File: src/rtl/music_player_if.sv
// Music player bus: playback control, score ROM port and audio status.
interface music_player_if #(
  parameter int ADDR_W = 8
);
  logic              start;
  logic              stop;
  logic              loop_en;
  logic [ADDR_W-1:0] song_base;
  logic [ADDR_W-1:0] rom_addr;
  logic [7:0]        rom_data;
  logic              beep;
  logic              busy;
  logic              done;
  logic [4:0]        cur_note;

  modport master (
    output start, stop, loop_en, song_base, rom_data,
    input  rom_addr, beep, busy, done, cur_note
  );

  modport slave (
    input  start, stop, loop_en, song_base, rom_data,
    output rom_addr, beep, busy, done, cur_note
  );
endinterface

File: src/rtl/music_player.sv
// Score-driven square-wave tone sequencer reading {note, dur} words
// from a synchronous ROM, with loop, restart and stop control.
module music_player #(
  parameter int CLK_HZ  = 50_000_000,
  parameter int TICK_HZ = 4,
  parameter int ADDR_W  = 8
) (
  input  logic         clk,
  input  logic         rst,
  music_player_if.slave bus
);
  localparam int BEAT_CYC = CLK_HZ / TICK_HZ;
  localparam logic [31:0] BEAT_LAST = 32'(BEAT_CYC - 1);

  localparam logic [1:0] IDLE = 2'd0;
  localparam logic [1:0] ADDR = 2'd1;
  localparam logic [1:0] DATA = 2'd2;
  localparam logic [1:0] PLAY = 2'd3;

  localparam logic [4:0] END_NOTE = 5'd31;

  localparam int FREQ [32] = '{
    0,
    262, 294, 330, 349, 392, 440, 494,
    523, 587, 659, 698, 784, 880, 988,
    1047, 1175, 1319, 1397, 1568, 1760, 1976,
    0, 0, 0, 0, 0, 0, 0, 0, 0, 0
  };

  // Zero entries mark rests and unused codes.
  logic [31:0] half_tab [32];

  for (genvar g = 0; g < 32; g++) begin : g_half
    if (FREQ[g] == 0) begin : g_rest
      assign half_tab[g] = 32'd0;
    end else begin : g_tone
      assign half_tab[g] = 32'(CLK_HZ / (2 * FREQ[g]));
    end
  end

  logic [1:0]        state;
  logic [ADDR_W-1:0] addr_q;
  logic [ADDR_W-1:0] base_q;
  logic [4:0]        note_q;
  logic [3:0]        beats_left;
  logic [31:0]       beat_cnt;
  logic [31:0]       tone_cnt;
  logic [31:0]       half_q;
  logic              beep_q;
  logic              done_q;

  logic [4:0] note_in;
  logic [2:0] dur_in;

  assign note_in = bus.rom_data[7:3];
  assign dur_in  = bus.rom_data[2:0];

  assign bus.rom_addr = addr_q;
  assign bus.beep     = beep_q;
  assign bus.busy     = (state != IDLE);
  assign bus.done     = done_q;
  assign bus.cur_note = note_q;

  always_ff @(posedge clk or posedge rst) begin
    if (rst) begin
      state      <= IDLE;
      addr_q     <= '0;
      base_q     <= '0;
      note_q     <= '0;
      beats_left <= '0;
      beat_cnt   <= '0;
      tone_cnt   <= '0;
      half_q     <= '0;
      beep_q     <= 1'b0;
      done_q     <= 1'b0;
    end else begin
      done_q <= 1'b0;
      if (bus.stop) begin
        state  <= IDLE;
        note_q <= '0;
        beep_q <= 1'b0;
      end else if (bus.start) begin
        state  <= ADDR;
        addr_q <= bus.song_base;
        base_q <= bus.song_base;
        note_q <= '0;
        beep_q <= 1'b0;
      end else begin
        unique case (state)
          IDLE: begin
          end
          ADDR: state <= DATA;
          DATA: begin
            if (note_in != END_NOTE) begin
              note_q     <= note_in;
              half_q     <= half_tab[note_in];
              beats_left <= {1'b0, dur_in} + 4'd1;
              beat_cnt   <= '0;
              tone_cnt   <= '0;
              beep_q     <= 1'b0;
              state      <= PLAY;
            end else if (bus.loop_en) begin
              addr_q <= base_q;
              state  <= ADDR;
            end else begin
              done_q <= 1'b1;
              state  <= IDLE;
            end
          end
          PLAY: begin
            if (half_q != 32'd0) begin
              if (tone_cnt == half_q - 32'd1) begin
                tone_cnt <= '0;
                beep_q   <= ~beep_q;
              end else begin
                tone_cnt <= tone_cnt + 32'd1;
              end
            end else begin
              beep_q <= 1'b0;
            end
            // The beat boundary overrides the tone toggle on the last cycle.
            if (beat_cnt == BEAT_LAST) begin
              beat_cnt <= '0;
              if (beats_left == 4'd1) begin
                addr_q <= addr_q + ADDR_W'(1);
                note_q <= '0;
                beep_q <= 1'b0;
                state  <= ADDR;
              end else begin
                beats_left <= beats_left - 4'd1;
              end
            end else begin
              beat_cnt <= beat_cnt + 32'd1;
            end
          end
          default: state <= IDLE;
        endcase
      end
    end
  end
endmodule

File: src/flat_wrapper.sv
// flat-port wrapper written by rule: the top's interface ports become plain ports
module music_player_flat 
#(
  parameter int CLK_HZ  = 50_000_000,
  parameter int TICK_HZ = 4,
  parameter int ADDR_W  = 8
)
  (clk, rst, bus_start, bus_stop, bus_loop_en, bus_song_base, bus_rom_data, bus_rom_addr, bus_beep, bus_busy, bus_done, bus_cur_note);
  music_player_if #(.ADDR_W(ADDR_W)) bus_i ();
  input  logic clk;
  input  logic rst;
  input wire logic [$bits(bus_i.start)-1:0] bus_start;
  input wire logic [$bits(bus_i.stop)-1:0] bus_stop;
  input wire logic [$bits(bus_i.loop_en)-1:0] bus_loop_en;
  input wire logic [$bits(bus_i.song_base)-1:0] bus_song_base;
  input wire logic [$bits(bus_i.rom_data)-1:0] bus_rom_data;
  output wire logic [$bits(bus_i.rom_addr)-1:0] bus_rom_addr;
  output wire logic [$bits(bus_i.beep)-1:0] bus_beep;
  output wire logic [$bits(bus_i.busy)-1:0] bus_busy;
  output wire logic [$bits(bus_i.done)-1:0] bus_done;
  output wire logic [$bits(bus_i.cur_note)-1:0] bus_cur_note;
  assign bus_i.start = bus_start;
  assign bus_i.stop = bus_stop;
  assign bus_i.loop_en = bus_loop_en;
  assign bus_i.song_base = bus_song_base;
  assign bus_i.rom_data = bus_rom_data;
  assign bus_rom_addr = bus_i.rom_addr;
  assign bus_beep = bus_i.beep;
  assign bus_busy = bus_i.busy;
  assign bus_done = bus_i.done;
  assign bus_cur_note = bus_i.cur_note;
  music_player #(.CLK_HZ(CLK_HZ), .TICK_HZ(TICK_HZ), .ADDR_W(ADDR_W)) u_core (.clk(clk), .rst(rst), .bus(bus_i));
endmodule
File: config.mk
export PLATFORM = ihp-sg13g2
export DESIGN_NAME = music_player_flat
export DESIGN_NICKNAME = d
export VERILOG_FILES = /design/src/rtl/music_player_if.sv /design/src/rtl/music_player.sv /design/src/flat_wrapper.sv
export SDC_FILE = /design/constraint.sdc
export NUM_CORES = 1
export LEC_CHECK = 0
export BUFFER_PORTS_ARGS = -buffer_cell sg13g2_buf_2
export CAP_MARGIN = 20
export CELL_PAD_IN_SITES_DETAIL_PLACEMENT = 1
export CELL_PAD_IN_SITES_GLOBAL_PLACEMENT = 1
export CORE_ASPECT_RATIO = 0.9
export CORE_UTILIZATION = 49
export DETAILED_ROUTE_END_ITERATION = 7
export PLACE_DENSITY = 0.94
export SYNTH_ARGS = -nofsm -noshare
export SYNTH_HDL_FRONTEND = slang
export SYNTH_SLANG_ARGS = --single-unit
File: constraint.sdc
create_clock -name clk -period 3.43 [get_ports clk]
set_clock_uncertainty 0.05 [all_clocks]
set_input_delay 0.5145 -clock clk [delete_from_list [all_inputs] [get_ports clk]]
set_output_delay 0.5145 -clock clk [all_outputs]
set_load 0.01 [all_outputs]
After elaboration in Yosys (flattened, before gate mapping)

Memory sizes are Yosys's and may differ from the RTL's. A register that Yosys moved wholly into a read port is not among the register bits.
Cells that the tools add are included.

Bits in registers: 93
Latch bits: 0
RAM bits: 0
Memory bits (read-only): 1024
Input port bits: 21
Output and inout port bits: 16
Memories: 1

Add/sub/neg operators: 6
Multiply operators: 0
Divide/modulo/power cells: 0
$lt $le $gt $ge: 0
Equality and inequality tests: 18
Shifts and indexed selects: 0
Multiplexer cells: 42
Bitwise operators: 4
Reductions and logical operators: 15

Memory list:

| memory           | words | bits a word | read ports | clocked after Yosys merged registers in | wr ports | RTL line           | source |
|---|---|---|---|---|---|---|---|
| (name not given) | 32    | 32          | 1          | 1                                       | 0        | music_player.sv:96 | `half_q <= half_tab[note_in];` |

Operators with widths:

| cell                                                                 | number |
|---|---|
| 32-bit 2-to-1 mux                                                    | 4 |
| 32-bit one-hot mux with 2 select lines                               | 2 |
| 32-bit by 1-bit adder with 32-bit output, second input constant      | 2 |
| 8-bit 2-to-1 mux                                                     | 5 |
| 32-bit by 24-bit == test with 1-bit output, second input constant    | 1 |
| 32-bit == test                                                       | 1 |
| 32-bit nonzero test                                                  | 1 |
| 32-bit by 1-bit subtractor with 32-bit output, second input constant | 1 |
| 5-bit 2-to-1 mux                                                     | 5 |
| 8-bit one-hot mux with 2 select lines                                | 1 |
| 1-bit 2-to-1 mux                                                     | 13 |
| 4-bit 2-to-1 mux                                                     | 3 |
| 4-bit by 3-bit != test with 1-bit output, second input constant      | 3 |
| 4-bit AND reduction                                                  | 3 |
| 6-bit AND reduction                                                  | 2 |
| 2-bit 2-to-1 mux                                                     | 5 |
| 5-bit one-hot mux with 2 select lines                                | 1 |
| 8-bit by 1-bit adder with 8-bit output, second input constant        | 1 |
| 4-bit one-hot mux with 2 select lines                                | 1 |
| 2-bit by 1-bit != test with 1-bit output, second input constant      | 3 |
| 3-bit by 2-bit != test with 1-bit output, second input constant      | 2 |
| 3-bit != test, second input constant                                 | 2 |
| 5-bit NOT with 6-bit output                                          | 1 |
| 2-bit one-hot mux with 3 select lines                                | 1 |
| 16 further kinds                                                     | 21 |

Longest topological paths before layout

Gate-level depths: netlist of run 1.

Depth in word-level cells: 9
Mapped depth: 12
Gate-level depth less buffers: 8

Worst setup path after synthesis of run 1

Ideal clock, no wire load.

Kind: input port to flip-flop
Start point: input port bus_rom_data[7]
End point: register u_core.tone_cnt[27]
Arrival: 1.751 ns
Required time: 3.256 ns
Path slack: 1.505 ns
Cell stages on the path: 10
Path buffers: 2
Path through: buf_1 -> and4_1 -> nand3b_1 -> nand3_1 -> a21o_1 -> buf_2 -> nor4_2 -> and4_1 -> xnor2_1 -> nor2_1

Cells in the longest elaborated chain, start to end: 3

Ends and longest elaborated chain:

| element                                            | RTL line            | source |
|---|---|---|
| from (decl)                                        | flat_wrapper.sv:16  | `input wire logic [$bits(bus_i.rom_data)-1:0] bus_rom_data;` |
| 5-bit != test                                      | music_player.sv:94  | `if (note_in != END_NOTE) begin` |
| 2-bit by 1-bit != test with 1-bit output (no line) | --                  |  |
| 5-bit AND reduction (no line)                      | --                  |  |
| to (signal assigned)                               | music_player.sv:116 | `tone_cnt <= tone_cnt + 32'd1;` |
| to (decl)                                          | music_player.sv:47  | `logic [31:0] tone_cnt;` |

Every way passes these cells.
A chain may end at the register's enable or synchronous reset.

Worst setup path in the final report of run 1

Start point: register u_core.beat_cnt[27]
End point: register u_core.addr_q[4], in the netlist u_core.bus.rom_addr[4]

Cells in the longest elaborated chain, start to end: 3

Ends and longest elaborated chain:

| element                                            | RTL line            | source |
|---|---|---|
| from (decl)                                        | music_player.sv:46  | `logic [31:0] beat_cnt;` |
| from (signal assigned)                             | music_player.sv:133 | `beat_cnt <= beat_cnt + 32'd1;` |
| 32-bit by 24-bit == test with 1-bit output         | music_player.sv:122 | `if (beat_cnt == BEAT_LAST) begin` |
| 3-bit by 2-bit != test with 1-bit output (no line) | --                  |  |
| 6-bit AND reduction (no line)                      | --                  |  |
| to (signal assigned)                               | music_player.sv:84  | `addr_q <= bus.song_base;` |
| to (signal assigned)                               | music_player.sv:103 | `addr_q <= base_q;` |
| to (signal assigned)                               | music_player.sv:125 | `addr_q <= addr_q + ADDR_W'(1);` |
| to (decl)                                          | music_player.sv:42  | `logic [ADDR_W-1:0] addr_q;` |

Every way passes these cells.

==> results of run 1 <==
how the worst min path moves through the flow:
stage,startpoint,to,depth (start not counted)
after detailed placement,u_core.bus.rom_addr[2],u_core.bus.rom_addr[2],2
final,u_core.bus.rom_addr[2],u_core.bus.rom_addr[2],2
after global placement,u_core.beat_cnt[15],u_core.beat_cnt[15],2
after CTS,u_core.bus.rom_addr[2],u_core.bus.rom_addr[2],2
after global routing,u_core.bus.rom_addr[2],u_core.bus.rom_addr[2],2
after floorplan,u_core.beat_cnt[15],u_core.beat_cnt[15],2
metrics by stage:
| step | worst slack, ns | util | hold WS, ns | cells | cell area [µm²] |
|---|---|---|---|---|---|
| after floorplan | 0.769 | - | 0.212 | 872 | 12600 |
| after global placement | 1.18 | 0.514 | 0.226 | 899 | 12800 |
| after detailed placement | 1.09 | 0.514 | 0.240 | 899 | 12800 |
| after CTS | 1.03 | 0.544 | 0.248 | 918 | 13600 |
| after global routing | 0.851 | 0.544 | 0.267 | 918 | 13600 |
| final | 0.980 | 0.544 | 0.247 | 918 | 13600 |
routing by layer:
layer   wire length, µm  part of all wire
Metal2            13700              0.53
Metal3            11400              0.44
Metal4              826             0.032
Metal5                0                 0
registers in the layout (all words and copies together) (netlist names):
| register | cells |
|---|---|
| u_core.base_q | 8 |
| u_core.state | 2 |
| u_core.bus.rom_addr | 8 |
| u_core.bus.done | 1 |
| u_core.half_q | 17 |
| u_core.beat_cnt | 32 |
| u_core.beats_left | 4 |
| u_core.bus.beep | 1 |
| u_core.bus.cur_note | 5 |
| u_core.tone_cnt | 32 |
report_power, final:
group / internal [mW] / switching, mW / total, mW
Clock: 0.700 / 0.362 / 1.06
Sequential: 1.88 / 0.0883 / 1.97
Combinational: 0.145 / 0.197 / 0.342
Total: 2.73 / 0.647 / 3.38
worst min-delay path, cell delays in order, from the launching register on:
cell and delay, ns:
dfrbpq_1 0.18, a21oi_1 0.05, a21oi_1 0.03
cells by family after synthesis:
kind of cell | share of synthesized area
flops | 0.427
mux | 0.0187
compound gates | 0.155
xor+xnor | 0.0632
buf+inv | 0.0753
simple gates | 0.261
final cells by class:
cell class	count	area [µm²]
Multi-Input combinational cell	632	6290
Sequential cell	110	5390
Fill cell	1709	11400
Timing Repair Buffer	105	827
Clock inverter	2	10.9
Inverter	52	283
Clock buffer	17	749
placed cells by master, fill, tap and decap left out, drive strengths merged, types with 13 or more instances in the layout:
cell,count
a21oi,60
nand2,67
a21o,15
nor4,16
nand2b,13
nand3,35
dfrbpq,110
a22oi,15
xor2,32
xnor2,23
o21ai,98
and2,18
nor2,98
nand4,35
inv,54
nor3,30
mux2,13
buf,122
==> results.cfg, run 1 <==
[run_status]
status = complete, but fails checks
violations = max-fanout violations

[setup_path]
arrival_ns = 2.57
required_ns = 3.55
path_cells = nor4_1 -> nand4_1 -> nor4_1 -> nand3_1 -> a221oi_1 -> buf_1 -> a21oi_1 -> a21oi_1
cp_num_buf_inv = 1
worstPathMaxFanout = 8
reg2reg_from = u_core.beat_cnt[27]
crit_family = simple AND/OR/NAND/NOR gates
r2r_slack_ns = 0.98
critical_path.slowest_cell = a221oi_1
critPathCaptureType = register
r2r_cells = 8
crit_type = reg -> reg
critical_path_depth = 8
slowest_delay_ns = 0.50
setup.worst_path.start = u_core.beat_cnt[27]
start_kind = register
reg2reg_to = u_core.bus.rom_addr[4]
crit_path_end = u_core.bus.rom_addr[4]

[global_route]
grt_pass1_vias = 6690
grt_pass1_wl_um = 42700
antenna_found_initial = 0
grt_use_metal2 = 0.231
overflow = 0
grtUsagemetal3 = 0.146
top_usage_layer = Metal2
metal4_usage = 0.00217
grt_max_degree = 17
gr-usage-all-layers = 0.0925

[timing]
rsz0062_at_grt = no
fin_crit_ns = 2.45
finalSetupViolations = 0
slew_headroom = 0.672
period_share = 0.714
setup_tns_ns = 0
timing.fmax_mhz = 408
slew_viol_final = 0
tightestPinTransition_ns = 0.823
drv_fanout = 1
hold_viol = 0

[routing]
wl_per_cell_um = 28.2
vias = 6375
drt-pass1-iter-count = 4
ant_nets = 0
drc = 0
drt_iter0_drc = 438
viasPerCell = 6.94
drt-total-wl_um = 25900

[clocking]
hold_buffers = 0
cts.clk_slew.worst_paths_ns = 0.03
cts_root_buffer = buf_8
clock-sinks = 110
cts_max_level = 4
cts_buffers = 17
cts_resized = 0
clk_path_buf_depth = 2
cts_setup_buffers = 0
cts_tree = done
clock_latency_ns = 0.30

[synth]
syn_avg_cell_area_um2 = 14.5
synth_cell_types = 33
ys_top_cells_by_area = dfrbpq_1 (43%), o21ai_1 (7.0%), nor2_1 (5.6%)
ys_top_cells_by_count = dfrbpq_1 (110), o21ai_1 (98), nor2_1 (97)
yosysTopAreaCellShare = 0.427
synth_area_mm2 = 0.0126
yosysTopAreaCell = dfrbpq_1
synth_nets = 893
synth-seq-cells = 110
synth_cells = 872
synth_warnings = 1
yosysMostFrequentCell = dfrbpq_1
seq_area_frac_synth = 0.427
synth_flop_cell = dfrbpq_1

[cells_and_area]
n_antenna_cell = 0
syn2layout_area_growth_pct = 7.28
drive_above_1_share = 0.0654
final_net_count = 939

[power]
power_density_mw_per_mm2 = 249
ir_worst_vdd_mv = 5.06
power.leakage_nw = 683
finalPower_mw = 3.38

[die]
die-height_um = 187
tap_cells = 0
floorplan.die_area_mm2 = 0.0383
ios = 37
fp-row-count = 39
fp.dieW_um = 204
core_area_mm2 = 0.0249
start_util = 0.507

[placement]
gp_congestion = 0.503
hpwlAfterDp_um = 19600
port-buffer-count = 36

[flow_run]
maxCapViolCount = 0

[min_path]
hold_class = reg -> reg
No activity file was read; power rests on OpenSTA's default activity.
==> run 2, diff against run 1 <==
==> constraint.sdc (replaced) <==
create_clock -name clk -period 2.4 [get_ports clk]
set_clock_uncertainty 0.05 [all_clocks]
set_input_delay 0.36 -clock clk [delete_from_list [all_inputs] [get_ports clk]]
set_output_delay 0.36 -clock clk [all_outputs]
set_load 0.01 [all_outputs]
==> run 2 against run 1 <==
  * The run still ends with max-fanout violations unresolved
  * Design area is 0.44% higher
  * Count of clock-buffer cells in the layout unchanged
  * Combinational power grew 44%
  * Critical path depth grew 1
  * Fmax increased by 14%
  * Via count up 0.44%
  * Flip-flop and latch count stayed put
  * Global-route usage grew 0.17 points
  * Non-clock buffer count rose by 5
  * Critical endpoint is now u_core.tone_cnt[6]
  * Largest cell class unchanged
==> results.cfg, run 2 (synthesis gave the netlist of run 1 again) <==
[timing]
timing.fmax_mhz = 465
slew_headroom = 0.746
fin_crit_ns = 2.15
tightestPinTransition_ns = 0.636
rsz0062_at_grt = no
period_share = 0.896
hold_viol = 0
setup_tns_ns = 0
finalSetupViolations = 0
slew_viol_final = 0
drv_fanout = 1

[routing]
drt-total-wl_um = 26300
viasPerCell = 6.94
drt-pass1-iter-count = 4
ant_nets = 0
wl_per_cell_um = 28.5
vias = 6403
drc = 0
drt_iter0_drc = 420

[power]
power_density_mw_per_mm2 = 356
p_sw_frac = 0.194
finalPower_mw = 4.84
ir_worst_vdd_mv = 5.80
intPower_mw = 3.90
pwr-share-seq = 0.583
power.leakage_nw = 672
p_sw_mw = 0.938
clkPwrFrac = 0.316
p_comb_frac = 0.102

[setup_path]
crit_type = reg -> reg
critPathCaptureType = register
r2r_cells = 9
required_ns = 2.53
reg2reg_to = u_core.tone_cnt[6]
start_kind = register
worstPathMaxFanout = 8
crit_family = simple AND/OR/NAND/NOR gates
cp_num_buf_inv = 1
path_cells = nor3_1 -> nand4_1 -> nor3_1 -> xor2_1 -> a221oi_1 -> or4_1 -> a21oi_2 -> buf_1 -> nor3_1
crit_path_frequent_cell = nor3_1
arrival_ns = 2.28
slowest_delay_ns = 0.38
r2r_slack_ns = 0.25
reg2reg_from = u_core.half_q[7]
critical_path.slowest_cell = nand4_1

[global_route]
grt_use_metal2 = 0.240
grtUsagemetal3 = 0.146
grt_pass1_wl_um = 43300
metal4_usage = 0
overflow = 0
grt_pass1_vias = 6661
gr-usage-all-layers = 0.0942
grt_max_degree = 17
antenna_found_initial = 0
top_usage_layer = Metal2

[min_path]
worstHoldPathCells = 2
hold_class = in -> reg
holdPathEnd = u_core.bus.done
hp-start = bus_loop_en

[die]
tap_cells = 0
die-height_um = 187
core_area_mm2 = 0.0249
start_util = 0.507
fp.dieW_um = 204
ios = 37
fp-row-count = 39
floorplan.die_area_mm2 = 0.0383

[cells_and_area]
n_antenna_cell = 0
mostFrequentLayoutCell = dfrbpq_1
syn2layout_area_growth_pct = 7.76
drive_above_1_share = 0.0704
final_net_count = 944
top_regs = u_core.beat_cnt (32), u_core.tone_cnt (32), u_core.half_q (17)
fillerInstances = 1742
layout_common_cells = dfrbpq_1 (110), o21ai_1 (98), nor2_1 (97), buf_1 (70), nand2_1 (67)

[clocking]
cts_setup_buffers = 0
cts_root_buffer = buf_8
cts_buffers = 17
cts_tree = done
clock-sinks = 110
cts_resized = 0
hold_buffers = 0
clock_latency_ns = 0.31
cts.clk_slew.worst_paths_ns = 0.03
clk_path_buf_depth = 2
cts_max_level = 4

[placement]
port-buffer-count = 36
hpwlAfterDp_um = 19400
gp_congestion = 0.506

[run_status]
status = complete, but fails checks
violations = max-fanout violations

[flow_run]
maxCapViolCount = 0
==> run 2: through the flow <==
stage | setup WS [ns] | instance area (µm²) | hold slack (ns) | utilization | std cells
after global routing | 0.0275 | 13600 | 0.141 | 0.546 | 923
final | 0.250 | 13600 | 0.165 | 0.546 | 923
after global placement | 0.383 | 12900 | 0.229 | 0.516 | 904
after CTS | 0.273 | 13600 | 0.151 | 0.546 | 923
after floorplan | 0.630 | 12600 | 0.212 | - | 872
after detailed placement | 0.297 | 12900 | 0.241 | 0.516 | 904
==> run 2: power groups by stage <==
stage | logic [mW] | registers (mW) | clock network, mW
5_1_grt | 0.550 | 2.84 | 1.61
2_1_floorplan | 0.379 | 2.79 | 0
3_5_place_dp | 0.475 | 2.84 | 0
4_1_cts | 0.488 | 2.82 | 1.54
6_report | 0.492 | 2.82 | 1.53
3_3_place_gp | 0.456 | 2.83 | 0
==> run 2: routing by layer <==
layer	up-vias	wire length, µm	part of all wire
Metal5	-	27	0.0010
Metal4	7	730	0.028
Metal3	154	11500	0.44
Metal2	3056	14000	0.53
Metal1	3186	-	-
==> run 2: cell type report <==
type / instances / area (µm²) / area share
clock inverters: 2 / 10.9 / 0.000800
flip-flops and latches: 110 / 5390 / 0.396
inverters: 52 / 285 / 0.0209
clock buffers: 17 / 749 / 0.0551
repair buffers: 110 / 885 / 0.0650
multi-input cells: 632 / 6290 / 0.462
==> run 2: worst max-delay path by stage <==
stage,cells past startpoint,slack (ns),from,to
CTS,9,0.27,u_core.half_q[7],u_core.tone_cnt[6]
floorplan,10,0.63,bus_rom_data[7],u_core.tone_cnt[27]
global route,8,0.03,u_core.beat_cnt[27],u_core.bus.rom_addr[4]
global placement,9,0.38,u_core.half_q[7],u_core.tone_cnt[6]
detailed placement,9,0.30,u_core.half_q[7],u_core.tone_cnt[6]
finish,9,0.25,u_core.half_q[7],u_core.tone_cnt[6]
==> run 3, diff against run 2 <==
--- a/config.mk
+++ b/config.mk
@@ -10,9 +10,9 @@
 export CELL_PAD_IN_SITES_DETAIL_PLACEMENT = 1
 export CELL_PAD_IN_SITES_GLOBAL_PLACEMENT = 1
 export CORE_ASPECT_RATIO = 0.9
-export CORE_UTILIZATION = 49
+export CORE_UTILIZATION = 44
 export DETAILED_ROUTE_END_ITERATION = 7
-export PLACE_DENSITY = 0.94
+export PLACE_DENSITY = 0.9
 export SYNTH_ARGS = -nofsm -noshare
 export SYNTH_HDL_FRONTEND = slang
 export SYNTH_SLANG_ARGS = --single-unit
==> constraint.sdc (replaced) <==
create_clock -name clk -period 1.9 [get_ports clk]
set_clock_uncertainty 0.05 [all_clocks]
set_input_delay 0.285 -clock clk [delete_from_list [all_inputs] [get_ports clk]]
set_output_delay 0.285 -clock clk [all_outputs]
set_load 0.01 [all_outputs]
==> run 3 against run 2 <==
  * The run still ends with max-fanout violations unresolved
  * Critical path depth increased by 1
  * Wire length grew 1.8%
  * First-iteration DRC count fell by 5.2%
  * Critical endpoint is now u_core.tone_cnt[1]
  * Setup slack worse by 0.16 ns
  * Critical path type unchanged
  * Flip-flop and latch count stayed put
  * Fmax up 18%
  * Worst hold slack lost 0.085 ns
==> results.cfg, run 3 (synthesis gave the netlist of run 1 again) <==
[run_status]
status = complete, but fails checks
violations = max-fanout violations

[setup_path]
r2r_slack_ns = 0.09
reg2reg_from = u_core.half_q[11]
worstPathMaxFanout = 8
start_kind = register
critPathCaptureType = register
required_ns = 2.02
crit_type = reg -> reg
arrival_ns = 1.94
reg2reg_to = u_core.tone_cnt[1]
r2r_cells = 10

[power]
finalPower_mw = 6.14
intPower_mw = 4.95
p_sw_mw = 1.20
p_comb_frac = 0.108
power_density_mw_per_mm2 = 438
p_sw_frac = 0.195
pwr-share-seq = 0.578
ir_worst_vdd_mv = 5.08
power.leakage_nw = 854
clkPwrFrac = 0.314

[cells_and_area]
mostFrequentLayoutCell = dfrbpq_1
syn2layout_area_growth_pct = 11.0
multi_input_area_mm2 = 0.00633
drive_above_1_share = 0.0876
fillerInstances = 2017
layout_common_cells = dfrbpq_1 (110), buf_1 (104), o21ai_1 (98), nor2_1 (95), nand2_1 (67)
seqCellArea_mm2 = 0.00539
final_net_count = 991
top_regs = u_core.beat_cnt (32), u_core.tone_cnt (32), u_core.half_q (17)
n_antenna_cell = 0

[routing]
wl_metal4_um = 729
ant_nets = 0
routed.top_layer = Metal5
drt_iter0_drc = 398
viasPerCell = 6.72
drc = 0
wl_metal3_um = 11500
wl_metal2_um = 14500
drt-total-wl_um = 26800
drt-pass1-iter-count = 4
wl_per_cell_um = 27.6
vias = 6517

[min_path]
hp-start = bus_loop_en
worstHoldPathCells = 2
hold_class = in -> reg
holdPathEnd = u_core.bus.done

[clocking]
clock-sinks = 110
clk_path_buf_depth = 2
cts_max_level = 4
hold_buffers = 0
cts_buffers = 17
clock_latency_ns = 0.30
cts.clk_slew.worst_paths_ns = 0.03
cts_root_buffer = buf_8
cts_tree = done

[die]
fp-row-count = 42
start_util = 0.447
core_area_mm2 = 0.0283
die-height_um = 196
ios = 37
floorplan.die_area_mm2 = 0.0418
fp.dieW_um = 214
tap_cells = 0

[timing]
slew_headroom = 0.852
finalSetupViolations = 0
setup_tns_ns = 0
drv_fanout = 1
hold_viol = 0
slew_viol_final = 0
tightestPinTransition_ns = 0.372
timing.fmax_mhz = 551
fin_crit_ns = 1.81
period_share = 0.955
timing.hold.ws_ns = 0.0795

[global_route]
gr-usage-all-layers = 0.0876
antenna_found_initial = 0
grt_pass1_vias = 6685
overflow = 0
grt_pass1_wl_um = 43900
grt_max_degree = 17

[placement]
gp_congestion = 0.504
hpwlAfterDp_um = 20300
port-buffer-count = 36

[flow_run]
maxCapViolCount = 0
## run 3: layer usage
| metal | vias to the layer above | GRT usage |
|---|---|---|
| Metal3 | 140 | 0.135 |
| Metal1 | 3289 | - |
| Metal5 | - | 0 |
| Metal4 | 3 | 0.000521 |
| Metal2 | 3085 | 0.223 |
## run 3: critical path: stages, from the launching register on
cell      delay, ns
dfrbpq_1       0.22
or4_1          0.25
buf_1          0.08
or4_1          0.18
o21ai_1        0.11
and2_1         0.12
nand4_1        0.12
or4_1          0.25
buf_2          0.14
nand4_1        0.08
nand3_1        0.10
## run 3: stage by stage
stage          utilization  cell area [µm²]  std cells  setup WS, ns
2_1_floorplan            -            12600        872         0.165
3_3_place_gp         0.464            13100        939        0.0949
3_5_place_dp         0.464            13100        939        0.0336
4_1_cts              0.491            13900        960        0.0218
5_1_grt              0.496            14000        970      -0.00227
6_report             0.496            14000        970        0.0856
## run 3: timing repair
| action | 4_1_cts | 5_1_grt |
|---|---|---|
| endpoints found under the setup margin | 12 | 43 |
| gates resized for setup | 0 | 10 |
| pin swaps | 1 | 5 |
| hold endpoints to repair | 0 | 0 |
| setup buffers | 2 | 10 |
## run 3: power by group through the flow
stage,combinational [mW],clock [mW],sequential (mW)
2_1_floorplan,0.478,0,3.53
3_3_place_gp,0.615,0,3.56
3_5_place_dp,0.644,0,3.57
4_1_cts,0.656,1.96,3.54
5_1_grt,0.748,2.04,3.57
6_report,0.663,1.93,3.55
## run 3: area by class of cell
| cell class | count | share of cell area |
|---|---|---|
| flip-flops and latches | 110 | 0.384 |
| repair buffers | 157 | 0.0893 |
| multi-input cells | 632 | 0.452 |
| clock buffers | 17 | 0.0534 |
| clock inverters | 2 | 0.000776 |
| inverters | 52 | 0.0204 |
## run 3: worst max path at each step
stage	from	to	slack [ns]	cells after the start
after floorplan	u_core.half_q[1]	u_core.tone_cnt[12]	0.17	12
after global placement	u_core.half_q[2]	u_core.tone_cnt[6]	0.09	9
after detailed placement	u_core.half_q[2]	u_core.tone_cnt[6]	0.03	9
after CTS	u_core.beat_cnt[27]	u_core.beat_cnt[23]	0.02	10
after global routing	u_core.half_q[11]	u_core.tone_cnt[6]	-0.002	9
final	u_core.half_q[11]	u_core.tone_cnt[1]	0.09	10
